`config.mk`:
```
export PLATFORM = ihp-sg13g2
export DESIGN_NAME = fir_xifu_issuer
export DESIGN_NICKNAME = d
export VERILOG_FILES = /design/src/rtl/fir_xifu_issuer.sv
export SDC_FILE = /design/constraint.sdc
export NUM_CORES = 1
export LEC_CHECK = 0
export BUFFER_PORTS_ARGS = -buffer_cell sg13g2_buf_2
export CAP_MARGIN = 40
export CELL_PAD_IN_SITES_DETAIL_PLACEMENT = 1
export CELL_PAD_IN_SITES_GLOBAL_PLACEMENT = 1
export CORE_UTILIZATION = 45
export DETAILED_ROUTE_END_ITERATION = 10
export GPL_TIMING_DRIVEN = 0
export MAX_ROUTING_LAYER = Metal4
export PLACE_DENSITY_LB_ADDON = 0.1
export SLEW_MARGIN = 20
export SYNTH_ARGS = -nofsm -noshare
export SYNTH_HDL_FRONTEND = slang
export SYNTH_SLANG_ARGS = --single-unit
```
`constraint.sdc`:
```
create_clock -name clk_i -period 1.9 [get_ports clk_i]
set_input_delay 0 -clock clk_i [delete_from_list [all_inputs] [get_ports clk_i]]
set_output_delay 0 -clock clk_i [all_outputs]
set_load 0.01 [all_outputs]
```
`src/rtl/fir_xifu_issuer.sv`:
```
// Offloads xfirlw/xfirsw/xfirdotp to a coprocessor over an XIF-style issue/commit/result interface.
// Define FIR_XIFU_ISSUER_SCOREBOARD_EN to stall commands whose sources match a pending destination register.
module fir_xifu_issuer #(
  parameter int X_ID_WIDTH      = 4,
  parameter int MAX_OUTSTANDING = 4
) (
  input  logic                  clk_i,
  input  logic                  rst_ni,
  input  logic                  cmd_valid_i,
  output logic                  cmd_ready_o,
  input  logic [1:0]            cmd_op_i,
  input  logic [4:0]            cmd_rs1_i,
  input  logic [4:0]            cmd_rs2_i,
  input  logic [4:0]            cmd_rd_i,
  input  logic [11:0]           cmd_imm_i,
  input  logic [31:0]           cmd_opa_i,
  input  logic [31:0]           cmd_opb_i,
  output logic                  issue_valid_o,
  input  logic                  issue_ready_i,
  output logic [31:0]           issue_instr_o,
  output logic [X_ID_WIDTH-1:0] issue_id_o,
  output logic [31:0]           issue_rs0_o,
  output logic [31:0]           issue_rs1_o,
  input  logic                  issue_accept_i,
  output logic                  commit_valid_o,
  output logic                  commit_kill_o,
  output logic [X_ID_WIDTH-1:0] commit_id_o,
  input  logic                  result_valid_i,
  output logic                  result_ready_o,
  input  logic [X_ID_WIDTH-1:0] result_id_i,
  input  logic [31:0]           result_data_i,
  input  logic [4:0]            result_rd_i,
  output logic                  rsp_valid_o,
  output logic [31:0]           rsp_data_o,
  output logic [4:0]            rsp_rd_o,
  output logic                  err_o
);

  localparam logic [6:0] OPCODE  = 7'b1011011;
  localparam logic [1:0] OP_INV  = 2'b00;
  localparam logic [1:0] OP_DOTP = 2'b01;
  localparam logic [1:0] OP_LW   = 2'b10;
  localparam logic [1:0] OP_SW   = 2'b11;
  localparam int PTR_W = (MAX_OUTSTANDING > 1) ? $clog2(MAX_OUTSTANDING) : 1;
  localparam int CNT_W = $clog2(MAX_OUTSTANDING + 1);
  localparam logic [PTR_W-1:0] LAST_PTR = PTR_W'(MAX_OUTSTANDING - 1);
  localparam logic [CNT_W-1:0] MAX_CNT  = CNT_W'(MAX_OUTSTANDING);

  typedef enum logic [1:0] {IDLE, ISSUE, COMMIT} state_e;

  state_e                state_q, state_d;
  logic [31:0]           instr_q, instr_d, opa_q, opa_d, opb_q, opb_d;
  logic [X_ID_WIDTH-1:0] id_q, id_d, id_cnt_q, id_cnt_d;
  logic                  wr_rd_q, wr_rd_d;
  logic [4:0]            rd_q, rd_d;
  logic [CNT_W-1:0]      cnt_q, cnt_d;
  logic [PTR_W-1:0]      wr_ptr_q, wr_ptr_d, rd_ptr_q, rd_ptr_d;
  logic [X_ID_WIDTH-1:0] q_id_q [MAX_OUTSTANDING];
  logic [X_ID_WIDTH-1:0] q_id_d [MAX_OUTSTANDING];
  logic [4:0]            q_rd_q [MAX_OUTSTANDING];
  logic [4:0]            q_rd_d [MAX_OUTSTANDING];
  logic [MAX_OUTSTANDING-1:0] q_vld_q, q_vld_d;
  logic                  err_q, err_d, rsp_valid_q, rsp_valid_d;
  logic [31:0]           rsp_data_q, rsp_data_d;
  logic [4:0]            rsp_rd_q, rsp_rd_d;
  logic                  hazard, cmd_fire, issue_fire, res_fire, push, pop;
  logic [31:0]           enc;

  function automatic logic [PTR_W-1:0] next_ptr(input logic [PTR_W-1:0] p);
    return (p == LAST_PTR) ? '0 : p + PTR_W'(1);
  endfunction

`ifdef FIR_XIFU_ISSUER_SCOREBOARD_EN
  // A register index of zero never creates a dependency.
  always_comb begin
    hazard = 1'b0;
    for (int i = 0; i < MAX_OUTSTANDING; i++) begin
      if (q_vld_q[i]) begin
        if ((cmd_rs1_i != 5'd0) && (cmd_rs1_i == q_rd_q[i])) hazard = 1'b1;
        if (((cmd_op_i == OP_SW) || (cmd_op_i == OP_DOTP)) &&
            (cmd_rs2_i != 5'd0) && (cmd_rs2_i == q_rd_q[i])) hazard = 1'b1;
      end
    end
  end
`else
  assign hazard = 1'b0;
`endif

  assign cmd_ready_o    = rst_ni && (state_q == IDLE) && (cnt_q < MAX_CNT) && !hazard;
  assign cmd_fire       = cmd_valid_i && cmd_ready_o;
  assign issue_fire     = (state_q == ISSUE) && issue_ready_i;
  assign result_ready_o = rst_ni;
  assign res_fire       = result_valid_i && result_ready_o;
  assign pop            = res_fire && (cnt_q != '0);
  assign push           = issue_fire && issue_accept_i && wr_rd_q;

  always_comb begin
    enc = '0;
    case (cmd_op_i)
      OP_LW:   enc = {cmd_imm_i, cmd_rs1_i, 3'b000, cmd_rd_i, OPCODE};
      OP_SW:   enc = {cmd_imm_i[11:5], cmd_rs2_i, cmd_rs1_i, 3'b001, cmd_imm_i[4:0], OPCODE};
      OP_DOTP: enc = {7'b0000000, cmd_rs2_i, cmd_rs1_i, 3'b010, cmd_rd_i, OPCODE};
      default: enc = '0;
    endcase
  end

  always_comb begin
    state_d     = state_q;
    instr_d     = instr_q;
    opa_d       = opa_q;
    opb_d       = opb_q;
    id_d        = id_q;
    id_cnt_d    = id_cnt_q;
    wr_rd_d     = wr_rd_q;
    rd_d        = rd_q;
    wr_ptr_d    = wr_ptr_q;
    rd_ptr_d    = rd_ptr_q;
    q_id_d      = q_id_q;
    q_rd_d      = q_rd_q;
    q_vld_d     = q_vld_q;
    err_d       = 1'b0;
    rsp_valid_d = 1'b0;
    rsp_data_d  = rsp_data_q;
    rsp_rd_d    = rsp_rd_q;

    case (state_q)
      IDLE: if (cmd_fire) begin
        if (cmd_op_i == OP_INV) begin
          err_d = 1'b1;
        end else begin
          state_d = ISSUE;
          instr_d = enc;
          opa_d   = cmd_opa_i;
          opb_d   = cmd_opb_i;
          id_d    = id_cnt_q;
          rd_d    = cmd_rd_i;
          wr_rd_d = (cmd_op_i != OP_SW);
        end
      end
      ISSUE: if (issue_ready_i) begin
        if (issue_accept_i) begin
          state_d  = COMMIT;
          id_cnt_d = id_cnt_q + X_ID_WIDTH'(1);
        end else begin
          state_d = IDLE;
          err_d   = 1'b1;
        end
      end
      COMMIT:  state_d = IDLE;
      default: state_d = IDLE;
    endcase

    // Results return in issue order; a mismatching one is still consumed so the queue stays aligned.
    if (res_fire) begin
      if (pop) begin
        rsp_valid_d = 1'b1;
        rsp_data_d  = result_data_i;
        rsp_rd_d    = result_rd_i;
        if ((result_id_i != q_id_q[rd_ptr_q]) || (result_rd_i != q_rd_q[rd_ptr_q])) err_d = 1'b1;
        q_vld_d[rd_ptr_q] = 1'b0;
        rd_ptr_d = next_ptr(rd_ptr_q);
      end else begin
        err_d = 1'b1;
      end
    end

    if (push) begin
      q_id_d[wr_ptr_q]  = id_q;
      q_rd_d[wr_ptr_q]  = rd_q;
      q_vld_d[wr_ptr_q] = 1'b1;
      wr_ptr_d = next_ptr(wr_ptr_q);
    end
    cnt_d = cnt_q + CNT_W'(push) - CNT_W'(pop);
  end

  always_ff @(posedge clk_i or negedge rst_ni) begin
    if (!rst_ni) begin
      state_q     <= IDLE;
      instr_q     <= '0;
      opa_q       <= '0;
      opb_q       <= '0;
      id_q        <= '0;
      id_cnt_q    <= '0;
      wr_rd_q     <= 1'b0;
      rd_q        <= '0;
      cnt_q       <= '0;
      wr_ptr_q    <= '0;
      rd_ptr_q    <= '0;
      q_id_q      <= '{default: '0};
      q_rd_q      <= '{default: '0};
      q_vld_q     <= '0;
      err_q       <= 1'b0;
      rsp_valid_q <= 1'b0;
      rsp_data_q  <= '0;
      rsp_rd_q    <= '0;
    end else begin
      state_q     <= state_d;
      instr_q     <= instr_d;
      opa_q       <= opa_d;
      opb_q       <= opb_d;
      id_q        <= id_d;
      id_cnt_q    <= id_cnt_d;
      wr_rd_q     <= wr_rd_d;
      rd_q        <= rd_d;
      cnt_q       <= cnt_d;
      wr_ptr_q    <= wr_ptr_d;
      rd_ptr_q    <= rd_ptr_d;
      q_id_q      <= q_id_d;
      q_rd_q      <= q_rd_d;
      q_vld_q     <= q_vld_d;
      err_q       <= err_d;
      rsp_valid_q <= rsp_valid_d;
      rsp_data_q  <= rsp_data_d;
      rsp_rd_q    <= rsp_rd_d;
    end
  end

  assign issue_valid_o  = (state_q == ISSUE);
  assign issue_instr_o  = instr_q;
  assign issue_id_o     = id_q;
  assign issue_rs0_o    = opa_q;
  assign issue_rs1_o    = opb_q;
  assign commit_valid_o = (state_q == COMMIT);
  assign commit_kill_o  = 1'b0;
  assign commit_id_o    = id_q;
  assign rsp_valid_o    = rsp_valid_q;
  assign rsp_data_o     = rsp_data_q;
  assign rsp_rd_o       = rsp_rd_q;
  assign err_o          = err_q;

endmodule

```
Word-level counts from Yosys, hierarchy flattened
Cells that the tools add are included.
- add/subtract/negate cells: 5
- multipliers: 0
- div/mod/pow operators: 0
- order comparisons: 4
- eq/ne operators: 13
- shift operators: 0
- muxes and demuxes: 30
- bitwise operators: 3
- reductions and logical operators: 17
- operators by type and width (operator ; count):
    32-bit case mux with 3 select lines ; 1
    20-bit bitwise mux ; 1
    16-bit bitwise mux ; 1
    5-bit two-way mux ; 3
    2-bit two-way mux ; 6
    4-bit two-way mux ; 3
    5-bit binary-select mux with 2-bit select ; 1
    5-bit demux with 2-bit select ; 1
    2-bit equality test, second input constant ; 5
    1-bit logical AND ; 9
    1-bit two-way mux ; 9
    3-bit AND reduction ; 3
    4-bit binary-select mux with 2-bit select ; 1
    4-bit demux with 2-bit select ; 1
    3-bit greater-or-equal comparator, second input constant ; 2
    2-bit inequality test, second input constant ; 3
    2-bit NOT with 3-bit output ; 2
    5-bit inequality test ; 1
    2-bit by 1-bit adder with 2-bit output, second input constant ; 2
    4-bit by 1-bit adder with 4-bit output, second input constant ; 1
    2-bit by 1-bit equality test with 1-bit output, second input constant ; 2
    2-bit zero test ; 2
    4-bit inequality test ; 1
    2-bit case mux with 2 select lines ; 1
    10 further kinds ; 10
- bits in registers: 194
- latch bits: 0
- memory bits (writable): 0
- ROM bits: 0
- bits of input ports: 140
- memories kept: 0

Longest topological paths before layout
Gate-level depths: netlist (run 1).
- depth in word-level cells: 9
- gate-level depth with buffers: 9

Least setup slack after synthesis (run 1)
Ideal clock, no wire load.
- kind: flip-flop to flip-flop
- from: register state_q[0]
- to: register q_id_q[10] (netlist bit)
- setup time: 122 ps
- data arrival time: 992 ps
- data required time: 1778 ps
- path slack: 785 ps
- stages on the path, launching flop included: 8
- path buffers: 2
- cells stage by stage: dfrbpq_1 > nor2b_2 > and4_1 > buf_8 > nand2_2 > nor2_2 > buf_8 > mux2_1
- longest elaborated chain between the ends: 4
- ends and longest elaborated chain (element ; line ; source):
    start: declaration ; 51 ; state_e state_q, state_d;
    start signal: assignment ; 197 ; state_q <= state_d;
    2-bit by 1-bit equality test with 1-bit output ; - ;
    named net issue_valid_o ; 18 ; output logic issue_valid_o,
    1-bit logical AND ; 91 ; assign issue_fire = (state_q == ISSUE) && issue_ready_i;
    1-bit logical AND (2 in a row) ; 95 ; assign push = issue_fire && issue_accept_i && wr_rd_q;
    end signal: assignment ; 208 ; q_id_q <= q_id_d;
    end: declaration ; 58 ; logic [X_ID_WIDTH-1:0] q_id_q [MAX_OUTSTANDING];
The timed path passes the listed nets, and every way through them passes these cells.
A chain may end at the register's enable or synchronous reset.

Worst setup path in the final report (run 1)
- from: register state_q[0]
- to: register q_rd_q[14] (netlist bit)
- longest elaborated chain between the ends: 4
- ends and longest elaborated chain (element ; line ; source):
    2-bit by 1-bit equality test with 1-bit output ; 91 ;
    1-bit logical AND ; 91 ;
    1-bit logical AND (2 in a row) ; 95 ;
    end signal: assignment ; 209 ; q_rd_q <= q_rd_d;
    end: declaration ; 60 ; logic [4:0] q_rd_q [MAX_OUTSTANDING];
No other way between the ends.

==> impl_metrics.json, run 1 <==
{
  "port_buffers": 281,
  "cts-root-buf": "buf_8",
  "via_count": 6130,
  "maxCapViolations": 0,
  "n_antenna_cell": 0,
  "netlist_area_mm2": 0.0141,
  "track_usage_pct": 15.4,
  "io_pins": 288,
  "place_ws_ns": -0.536,
  "cts_sinks": 187,
  "drt_iter0_markers": 236,
  "insertion_delay_ns": 0.37,
  "placed_area_mm2": 0.0171,
  "min_period_over_period_pct": 91.7,
  "start_kind": "register",
  "gp_congestion": 0.765,
  "die_h_um": 212,
  "drv_fanout": 1,
  "path_class": "register to register",
  "hold_violations": 2,
  "fin_skew_ns": 0.00472,
  "rows": 46,
  "vias_per_cell": 5.82,
  "status": "finished with violations",
  "area_growth_pct": 47.6,
  "grt_pass1_vias": 6819,
  "period_minus_slack_ns": 1.74,
  "grt_pass1_wl_um": 56100,
  "drcViolationCount": 0,
  "whs_ns": -0.000549,
  "first_pass_iters": 4,
  "initial_core_util_pct": 46.1,
  "grt_overflow_total": 0,
  "fin_nets": 1190,
  "r2r_cells": 9,
  "cts_buffers": 49,
  "worstPathRequired_ns": 2.15,
  "drv_slew": 0,
  "p_leak_nw": 719,
  "ys.warnings.count": 1,
  "grt_max_degree": 17,
  "cts_tree": "done",
  "cp-end-kind": "register",
  "violations": "negative hold slack, max-fanout violations",
  "setup_viol_count_final": 0,
  "avgSynthCellArea_um2": 27.1,
  "hold_class": "primary input to async pin",
  "antenna_found_initial": 0,
  "peakVddDrop_uv": 6560,
  "clkSlewWorstSetupHoldPaths_ns": 0.03,
  "arrival_ns": 1.99,
  "dp_hpwl_um": 26800,
  "h-tree-depth": 5,
  "die_area_mm2": 0.0451,
  "finalInstanceArea_mm2": 0.0209,
  "rsz0062_at_grt": "false",
  "worstPathMaxFanout": 8,
  "wl_per_cell_um": 36.3,
  "core_mm2": 0.0307,
  "powerDensity_mw_per_mm2": 702,
  "taps": 0,
  "synth_cells": 522,
  "tightest_slew_ns": 0.445,
  "fin_ws_ns": 0.158,
  "final_antenna_net_count": 0,
  "synth-seq-cells": 187,
  "seq_area_frac_synth_pct": 64.8,
  "die_width_um": 212,
  "drive_gt1_share_pct": 34.6,
  "clock_path_buffers": 3,
  "synthFlopType": "dfrbpq_1",
  "fmax_ghz": 0.574,
  "wirelength_um": 38200,
  "yosysUniqueCellTypes": 32,
  "maxSlewHeadroom_pct": 82.3
}
==> through the flow <==
step / power [mW] / hold slack (ns) / TNS (ns) / utilization [%] / cells
floorplan: 9.20 / 0.0669 / 0 / - / 525
global placement: 10.5 / 0.168 / -269.55 / 54.4 / 806
detailed placement: 10.7 / 0.181 / -30.71 / 55.8 / 864
CTS: 14.6 / 0.00212 / 0 / 68.0 / 1053
global route: 15.2 / 0.00263 / 0 / 68.0 / 1053
finish: 14.7 / -0.000549 / 0 / 68.0 / 1053
==> worst max-delay path: stages, from the launching register on <==
cell and delay, ns:
dfrbpq_1 0.21, nor2b_2 0.19, and4_1 0.23, buf_8 0.09
buf_1 0.16, nand2_2 0.10, nor2_2 0.07, buf_8 0.08
buf_1 0.25, mux2_1 0.23
==> placed cells by master, fill, tap and decap left out, types with 2 or more instances in the layout <==
cell type,n
mux2_1,152
dfrbpq_1,187
nand4_1,2
buf_2,291
a22oi_1,25
tielo,4
mux4_1,9
xnor2_1,11
buf_8,44
nand3_1,5
nor2_1,6
nor2b_1,3
inv_1,16
xor2_1,9
nand2b_1,3
nor4_1,2
dlygate4sd3_1,135
a21o_1,5
and3_1,2
nand2_1,10
buf_1,76
nand3b_1,2
nor2_2,3
o21ai_1,13
buf_16,16
nor2b_2,2
buf_4,7
and2_1,7
==> state kept, by name (all words and copies together), names as in the netlist <==
| name | count |
|---|---|
| rsp_rd_o | 5 |
| cnt_q | 3 |
| rsp_valid_o | 1 |
| state_q | 2 |
| q_rd_q | 20 |
| issue_rs1_o | 32 |
| commit_id_o | 4 |
| q_id_q | 16 |
| id_cnt_q | 4 |
| wr_rd_q | 1 |
| issue_rs0_o | 32 |
| err_o | 1 |
| rsp_data_o | 32 |
| wr_ptr_q | 2 |
| issue_instr_o | 25 |
| rd_ptr_q | 2 |
| rd_q | 5 |
==> timing repair <==
action / in CTS / in global routing
endpoints found under the setup margin: 48 / 37
hold endpoints to repair: 134 / 0
gates resized for setup: 2 / 1
setup buffers: 0 / 0
hold buffers: 135 / 0
gates cloned: 0 / 0
pin swaps: 0 / 0
==> Yosys cell counts, types with 9 or more instances <==
master	count	area share, %
a22oi_1	25	1.9
buf_1	21	1.1
buf_8	11	1.8
dfrbpq_1	187	65
inv_1	11	0.42
mux2_1	152	19
mux4_1	9	2.4
nand2_1	10	0.51
o21ai_1	13	0.83
xnor2_1	11	1.1
xor2_1	9	0.92
==> cell type report <==
type                    instances  area, um^2
clock buffers                  49        1500
plain buffers                  46         577
clock inverters                 5        27.2
flip-flops and latches        187        9160
multi-input cells             277        4340
fillers                      1653        9830
inverters                      11        59.9
repair buffers                474        5180
tie cells                       4        29.0
==> layer usage <==
metal | wire (um) | global-route usage (%)
Metal3 | 15600 | 15.9
Metal2 | 22100 | 30.0
Metal5 | 0 | -
Metal4 | 502 | 0.128
==> report_power, final <==
group / switching, mW / total [mW] / internal (mW)
combinational: 1.26 / 3.10 / 1.85
sequential: 0.611 / 7.82 / 7.20
clock: 1.23 / 3.73 / 2.51
==> final timing paths <==
| check | from | endpoint | slack [ns] |
|---|---|---|---|
| max | state_q[0]$_DFFE_PN0P_ | q_rd_q[14]$_DFFE_PN0P_ | 0.16 |
| max reg2reg | state_q[0]$_DFFE_PN0P_ | q_rd_q[14]$_DFFE_PN0P_ | 0.16 |
| min in group clk_i | result_id_i[2] | err_o$_DFF_PN0_ | 0.01 |
| max in group asynchronous | rst_ni | issue_rs0_o[16]$_DFFE_PN0P_ | 1.15 |
| min | rst_ni | issue_instr_o[8]$_DFFE_PN0P_ | -0.0005 |
| min reg2reg | id_cnt_q[3]$_DFFE_PN0P_ | id_cnt_q[3]$_DFFE_PN0P_ | 0.28 |
==> logic make-up after synthesis <==
group	count (synthesis)	share of synthesized area, %
xor gates and xnor gates	20	2.05
and+or+nand+nor	52	3.45
muxes	161	21.9
AOI/OAI and AO/OA	44	3.26
DFF	187	64.8
other	1	0.0513
buffers and inverters	57	4.50
No activity file was read; power rests on OpenSTA's default activity.
==> run 2: changes to the inputs <==
--- a/config.mk
+++ b/config.mk
@@ -13,8 +13,9 @@
 export DETAILED_ROUTE_END_ITERATION = 10
 export GPL_TIMING_DRIVEN = 0
 export MAX_ROUTING_LAYER = Metal4
-export PLACE_DENSITY_LB_ADDON = 0.1
+export PLACE_DENSITY = 0.83
 export SLEW_MARGIN = 20
 export SYNTH_ARGS = -nofsm -noshare
 export SYNTH_HDL_FRONTEND = slang
 export SYNTH_SLANG_ARGS = --single-unit
+export TNS_END_PERCENT = 100
==> run 2 against run 1 <==
  * Worst setup slack got worse by 0.030 ns
  * Power increased by 1.7%
  * Count of clock-buffer cells in the layout unchanged
  * Combinational power increased by 4%
  * The run ends with max-fanout violations unresolved
  * Die area unchanged
  * Highest routed layer unchanged
  * Critical path depth decreased by 2
  * Largest cell class unchanged
==> impl_metrics.json, run 2 (same netlist as run 1, synthesis figures left out) <==
{
  "fin_total_pwr_mw": 14.9,
  "die_h_um": 212,
  "area_growth_pct": 47.5,
  "drive_gt1_share_pct": 34.4,
  "final_cell_mix": "289 x buf_2, 187 x dfrbpq_1, 152 x mux2_1",
  "io_pins": 288,
  "drt_iter0_markers": 468,
  "via_count": 6644,
  "critPathSlowestCell": "mux4_1",
  "initial_core_util_pct": 46.1,
  "fmax_ghz": 0.564,
  "rows": 46,
  "grt_pass1_vias": 7271,
  "fin_skew_ns": 0.0108,
  "final_antenna_net_count": 0,
  "cts-root-buf": "buf_8",
  "p_leak_nw": 724,
  "drv_fanout": 1,
  "grt_pass1_wl_um": 64700,
  "reg2reg_slack_ns": 0.13,
  "cts_setup_buffers": 0,
  "hold_class": "primary input to register",
  "hold_violations": 0,
  "status": "finished with violations",
  "grt_overflow_total": 0,
  "crit_chain": "buf_8 -> buf_1 -> mux4_1 -> xnor2_1 -> nand4_1 -> nor4_1 -> a22oi_1",
  "path_class": "register to register",
  "n_antenna_cell": 0,
  "grt_max_degree": 17,
  "cts_sinks": 187,
  "cp_top_family": "buffers and inverters",
  "port_buffers": 281,
  "die_area_mm2": 0.0451,
  "path_buf_inv": 2,
  "maxCapViolations": 0,
  "setup_viol_count_final": 0,
  "wirelength_um": 45000,
  "worstPathRequired_ns": 2.14,
  "fin_nets": 1189,
  "drcViolationCount": 0,
  "core_mm2": 0.0307,
  "worstPathMaxFanout": 8,
  "first_pass_iters": 5,
  "maxSlewHeadroom_pct": 85.0,
  "whs_ns": 0.0171,
  "dp.cells": 864,
  "wl_per_cell_um": 42.8,
  "dp_hpwl_um": 27500,
  "violations": "max-fanout violations",
  "period_minus_slack_ns": 1.77,
  "clkSlewWorstSetupHoldPaths_ns": 0.03,
  "h-tree-depth": 5,
  "taps": 0,
  "peakVddDrop_uv": 6030,
  "arrival_ns": 2.01,
  "antenna_found_initial": 0,
  "fin_util_pct": 67.9,
  "rsz0062_at_grt": "false",
  "cts_tree": "done",
  "drv_slew": 0,
  "track_usage_pct": 18.2,
  "tightest_slew_ns": 0.375,
  "start_kind": "register",
  "stdcell_count": 1052,
  "powerDensity_mw_per_mm2": 715,
  "die_width_um": 212,
  "min_period_over_period_pct": 93.3,
  "gp_congestion": 0.791,
  "vias_per_cell": 6.32,
  "mostFrequentLayoutCell": "buf_2",
  "cp-end-kind": "register",
  "clock_path_buffers": 3,
  "slowest_delay_ns": 0.35,
  "insertion_delay_ns": 0.38,
  "cts_buffers": 49
}
-- run 2: final timing paths --
check	from	to	cells past startpoint
setup / recovery	rd_ptr_q[0]$_DFFE_PN0P_	err_o$_DFF_PN0_	7
hold / removal	result_id_i[0]	err_o$_DFF_PN0_	4
setup reg to reg	rd_ptr_q[0]$_DFFE_PN0P_	err_o$_DFF_PN0_	7
hold reg to reg	id_cnt_q[3]$_DFFE_PN0P_	id_cnt_q[3]$_DFFE_PN0P_	1
max in group asynchronous	rst_ni	issue_rs0_o[26]$_DFFE_PN0P_	5
min in group asynchronous	rst_ni	issue_rs1_o[31]$_DFFE_PN0P_	3
-- run 2: area by class of cell --
cell class / instances / area, um^2
fill: 1626 / 9850
sequential: 187 / 9160
timing repair buffer: 473 / 5160
multi-input combinational: 277 / 4340
clock buffer: 49 / 1500
buffer: 46 / 577
inverter: 11 / 59.9
tie: 4 / 29.0
clock inverter: 5 / 27.2
-- run 2: power breakdown --
group	internal, mW	switching [mW]
registers	7.20	0.676
logic	1.84	1.36
clock network	2.51	1.31
-- run 2: worst register-to-register path: stages (launching register included) --
cell      delay (ns)
dfrbpq_1        0.23
buf_8           0.11
buf_1           0.31
mux4_1          0.35
xnor2_1         0.13
nand4_1         0.24
nor4_1          0.18
a22oi_1         0.09
-- run 2: metal layers --
layer | wire length (um) | track usage [%]
Metal2 | 24300 | 34.8
Metal3 | 18600 | 18.9
Metal4 | 2130 | 0.824
Metal5 | 0 | -
-- run 2: repair_timing --
item / in CTS / in global routing
hold buffers: 134 / 0
gates resized for setup: 0 / 1
setup endpoints to repair: 0 / 4
endpoints found under the hold margin: 134 / 0
-- run 2: through the flow --
stage / setup TNS, ns / setup WS [ns] / area, um^2
5_1_grt: 0 / 0.0221 / 20900
3_3_place_gp: -259.40 / -1.30 / 16700
2_1_floorplan: 0 / 0.785 / 14200
3_5_place_dp: -5.65 / -0.117 / 17100
6_report: 0 / 0.128 / 20900
4_1_cts: 0 / 0.0964 / 20900
==> run 3: changes to the inputs <==
--- a/config.mk
+++ b/config.mk
@@ -9,6 +9,7 @@
 export CAP_MARGIN = 40
 export CELL_PAD_IN_SITES_DETAIL_PLACEMENT = 1
 export CELL_PAD_IN_SITES_GLOBAL_PLACEMENT = 1
+export CORE_MARGIN = 20
 export CORE_UTILIZATION = 45
 export DETAILED_ROUTE_END_ITERATION = 10
 export GPL_TIMING_DRIVEN = 0
==> run 3 against run 2 <==
  * Critical path depth increased by 8
  * Via count decreased by 6.1%
  * Clock power decreased by 2%
  * Die area increased by 4.8%
  * Highest routed layer unchanged
  * Cell count about the same
  * Count of clock-buffer cells in the layout unchanged
  * The run still ends with max-fanout violations unresolved
  * Sequential share of layout area about the same
  * Maximum frequency increased by 3.1%
  * Largest power group unchanged
  * Sequential power decreased by 0.5%
  * Combinational power decreased by 1%
  * Clock skew decreased by 0.0022 ns
  * Register-to-register slack improved by 0.08 ns
==> impl_metrics.json, run 3 (same netlist as run 1, synthesis figures left out) <==
{
  "cts_setup_buffers": 0,
  "maxCapViolations": 0,
  "maxSlewHeadroom_pct": 84.2,
  "min_from": "cmd_valid_i",
  "area_growth_pct": 47.5,
  "status": "finished with violations",
  "gp_congestion": 0.791,
  "hold-path-endpoint": "issue_instr_o[7]$_DFFE_PN0P_",
  "hold_class": "primary input to register",
  "tightest_slew_ns": 0.396,
  "mostFrequentLayoutCell": "buf_2",
  "reg2reg_from": "state_q[0]$_DFFE_PN0P_",
  "insertion_delay_ns": 0.37,
  "cts_sinks": 187,
  "first_pass_iters": 4,
  "initial_core_util_pct": 45.9,
  "grt_overflow_total": 0,
  "cts_tree": "done",
  "placed_area_mm2": 0.0171,
  "cp-end-kind": "register",
  "core_mm2": 0.0308,
  "fin_nets": 1190,
  "antenna_found_initial": 0,
  "whs_ns": 0.0440,
  "fin_total_pwr_mw": 14.8,
  "setup_viol_count_final": 0,
  "io_pins": 288,
  "clkSlewWorstSetupHoldPaths_ns": 0.03,
  "track_usage_pct": 15.8,
  "drive_gt1_share_pct": 34.5,
  "worstPathRequired_ns": 2.15,
  "dr_wl_metal3_um": 16900,
  "fin_setup_tns_ns": 0,
  "drv_fanout": 1,
  "die_h_um": 217,
  "r2r_cells": 9,
  "fin_skew_ns": 0.00869,
  "via_count": 6239,
  "die_width_um": 217,
  "peakVddDrop_uv": 9110,
  "taps": 0,
  "drv_slew": 0,
  "period_minus_slack_ns": 1.72,
  "port_buffers": 281,
  "die_area_mm2": 0.0472,
  "arrival_ns": 1.97,
  "drcViolationCount": 0,
  "dp_hpwl_um": 27500,
  "powerDensity_mw_per_mm2": 708,
  "h-tree-depth": 5,
  "n_antenna_cell": 0,
  "drt_iter0_markers": 284,
  "r2r-end": "q_id_q[11]$_DFFE_PN0P_",
  "violations": "max-fanout violations",
  "min_path_cells": 5,
  "final_antenna_net_count": 0,
  "cts-root-buf": "buf_8",
  "grt_pass1_vias": 7033,
  "p_leak_nw": 727,
  "worstPathMaxFanout": 8,
  "grt_max_degree": 17,
  "fmax_ghz": 0.582,
  "wirelength_um": 40900,
  "path_class": "primary input to register",
  "finalInstanceArea_mm2": 0.0209,
  "clock_path_buffers": 3,
  "final_cell_mix": "290 x buf_2, 187 x dfrbpq_1, 152 x mux2_1",
  "wl_per_cell_um": 38.9,
  "rsz0062_at_grt": "false",
  "rows": 46,
  "cts_buffers": 49,
  "metal4WireLength_um": 928,
  "vias_per_cell": 5.92,
  "reg2reg_slack_ns": 0.21,
  "grt_pass1_wl_um": 60100,
  "hold_violations": 0,
  "start_kind": "primary input",
  "min_period_over_period_pct": 90.5,
  "metal2_length_um": 23100
}
==> run 3: changes by cell type in the layout (fill, tap and decap cells not counted), sizes merged <==
cell,previous run,this run
buf,434,435
==> run 3: final cells by class <==
type                       instances  area (um^2)
buffer                            46          577
clock buffer                      49         1500
clock inverter                     5         27.2
fill                            1645         9930
inverter                          11         59.9
multi-input combinational        277         4340
sequential                       187         9160
tie                                4         29.0
timing repair buffer             474         5170
==> run 3: worst max-delay path by stage <==
stage / start / endpoint / slack [ns]
finish: rst_ni / issue_instr_o[28]$_DFFE_PN0P_ / 0.18
CTS: rst_ni / issue_instr_o[18]$_DFFE_PN0P_ / 0.13
floorplan: state_q[0]$_DFFE_PN0P_ / q_id_q[10]$_DFFE_PN0P_ / 0.79
global placement: rst_ni / rsp_data_o[0]$_DFFE_PN0P_ / -1.29
global route: rst_ni / issue_instr_o[28]$_DFFE_PN0P_ / 0.07
detailed placement: rst_ni / issue_rs0_o[5]$_DFFE_PN0P_ / -0.39
==> run 3: timing repair <==
| item | CTS | global route |
|---|---|---|
| hold buffers | 134 | 0 |
| pin swaps | 0 | 0 |
| resized for setup | 1 | 1 |
| endpoints found under the hold margin | 134 | 0 |
| endpoints found under the setup margin | 2 | 3 |
==> run 3: per-stage QoR <==
stage | std cells | worst slack, ns | utilization [%]
floorplan | 525 | 0.785 | -
global placement | 806 | -1.29 | 54.3
detailed placement | 865 | -0.393 | 55.7
CTS | 1053 | 0.134 | 67.8
global route | 1053 | 0.0727 | 67.8
finish | 1053 | 0.181 | 67.8
==> run 3: report_power, final <==
part	switching (mW)	internal, mW
sequential	0.636	7.20
clock	1.25	2.51
combinational	1.32	1.85
==> run 3: layer usage <==
| layer | GRT usage, % | vias up | share of wire, % |
|---|---|---|---|
| Metal5 | - | - | 0 |
| Metal4 | 0.445 | 0 | 2.3 |
| Metal3 | 16.4 | 112 | 41 |
| Metal2 | 30.3 | 3072 | 56 |
| Metal1 | - | 3055 | - |
==> run 3: worst max-delay path, stage by stage <==
cell	delay (ns)
buf_2	0.06
buf_1	0.16
buf_1	0.22
buf_2	0.19
nor2b_2	0.16
and3_1	0.15
buf_8	0.09
nand2_1	0.05
buf_4	0.09
buf_8	0.08
buf_2	0.18
buf_8	0.13
buf_1	0.16
a22oi_1	0.17
inv_1	0.07
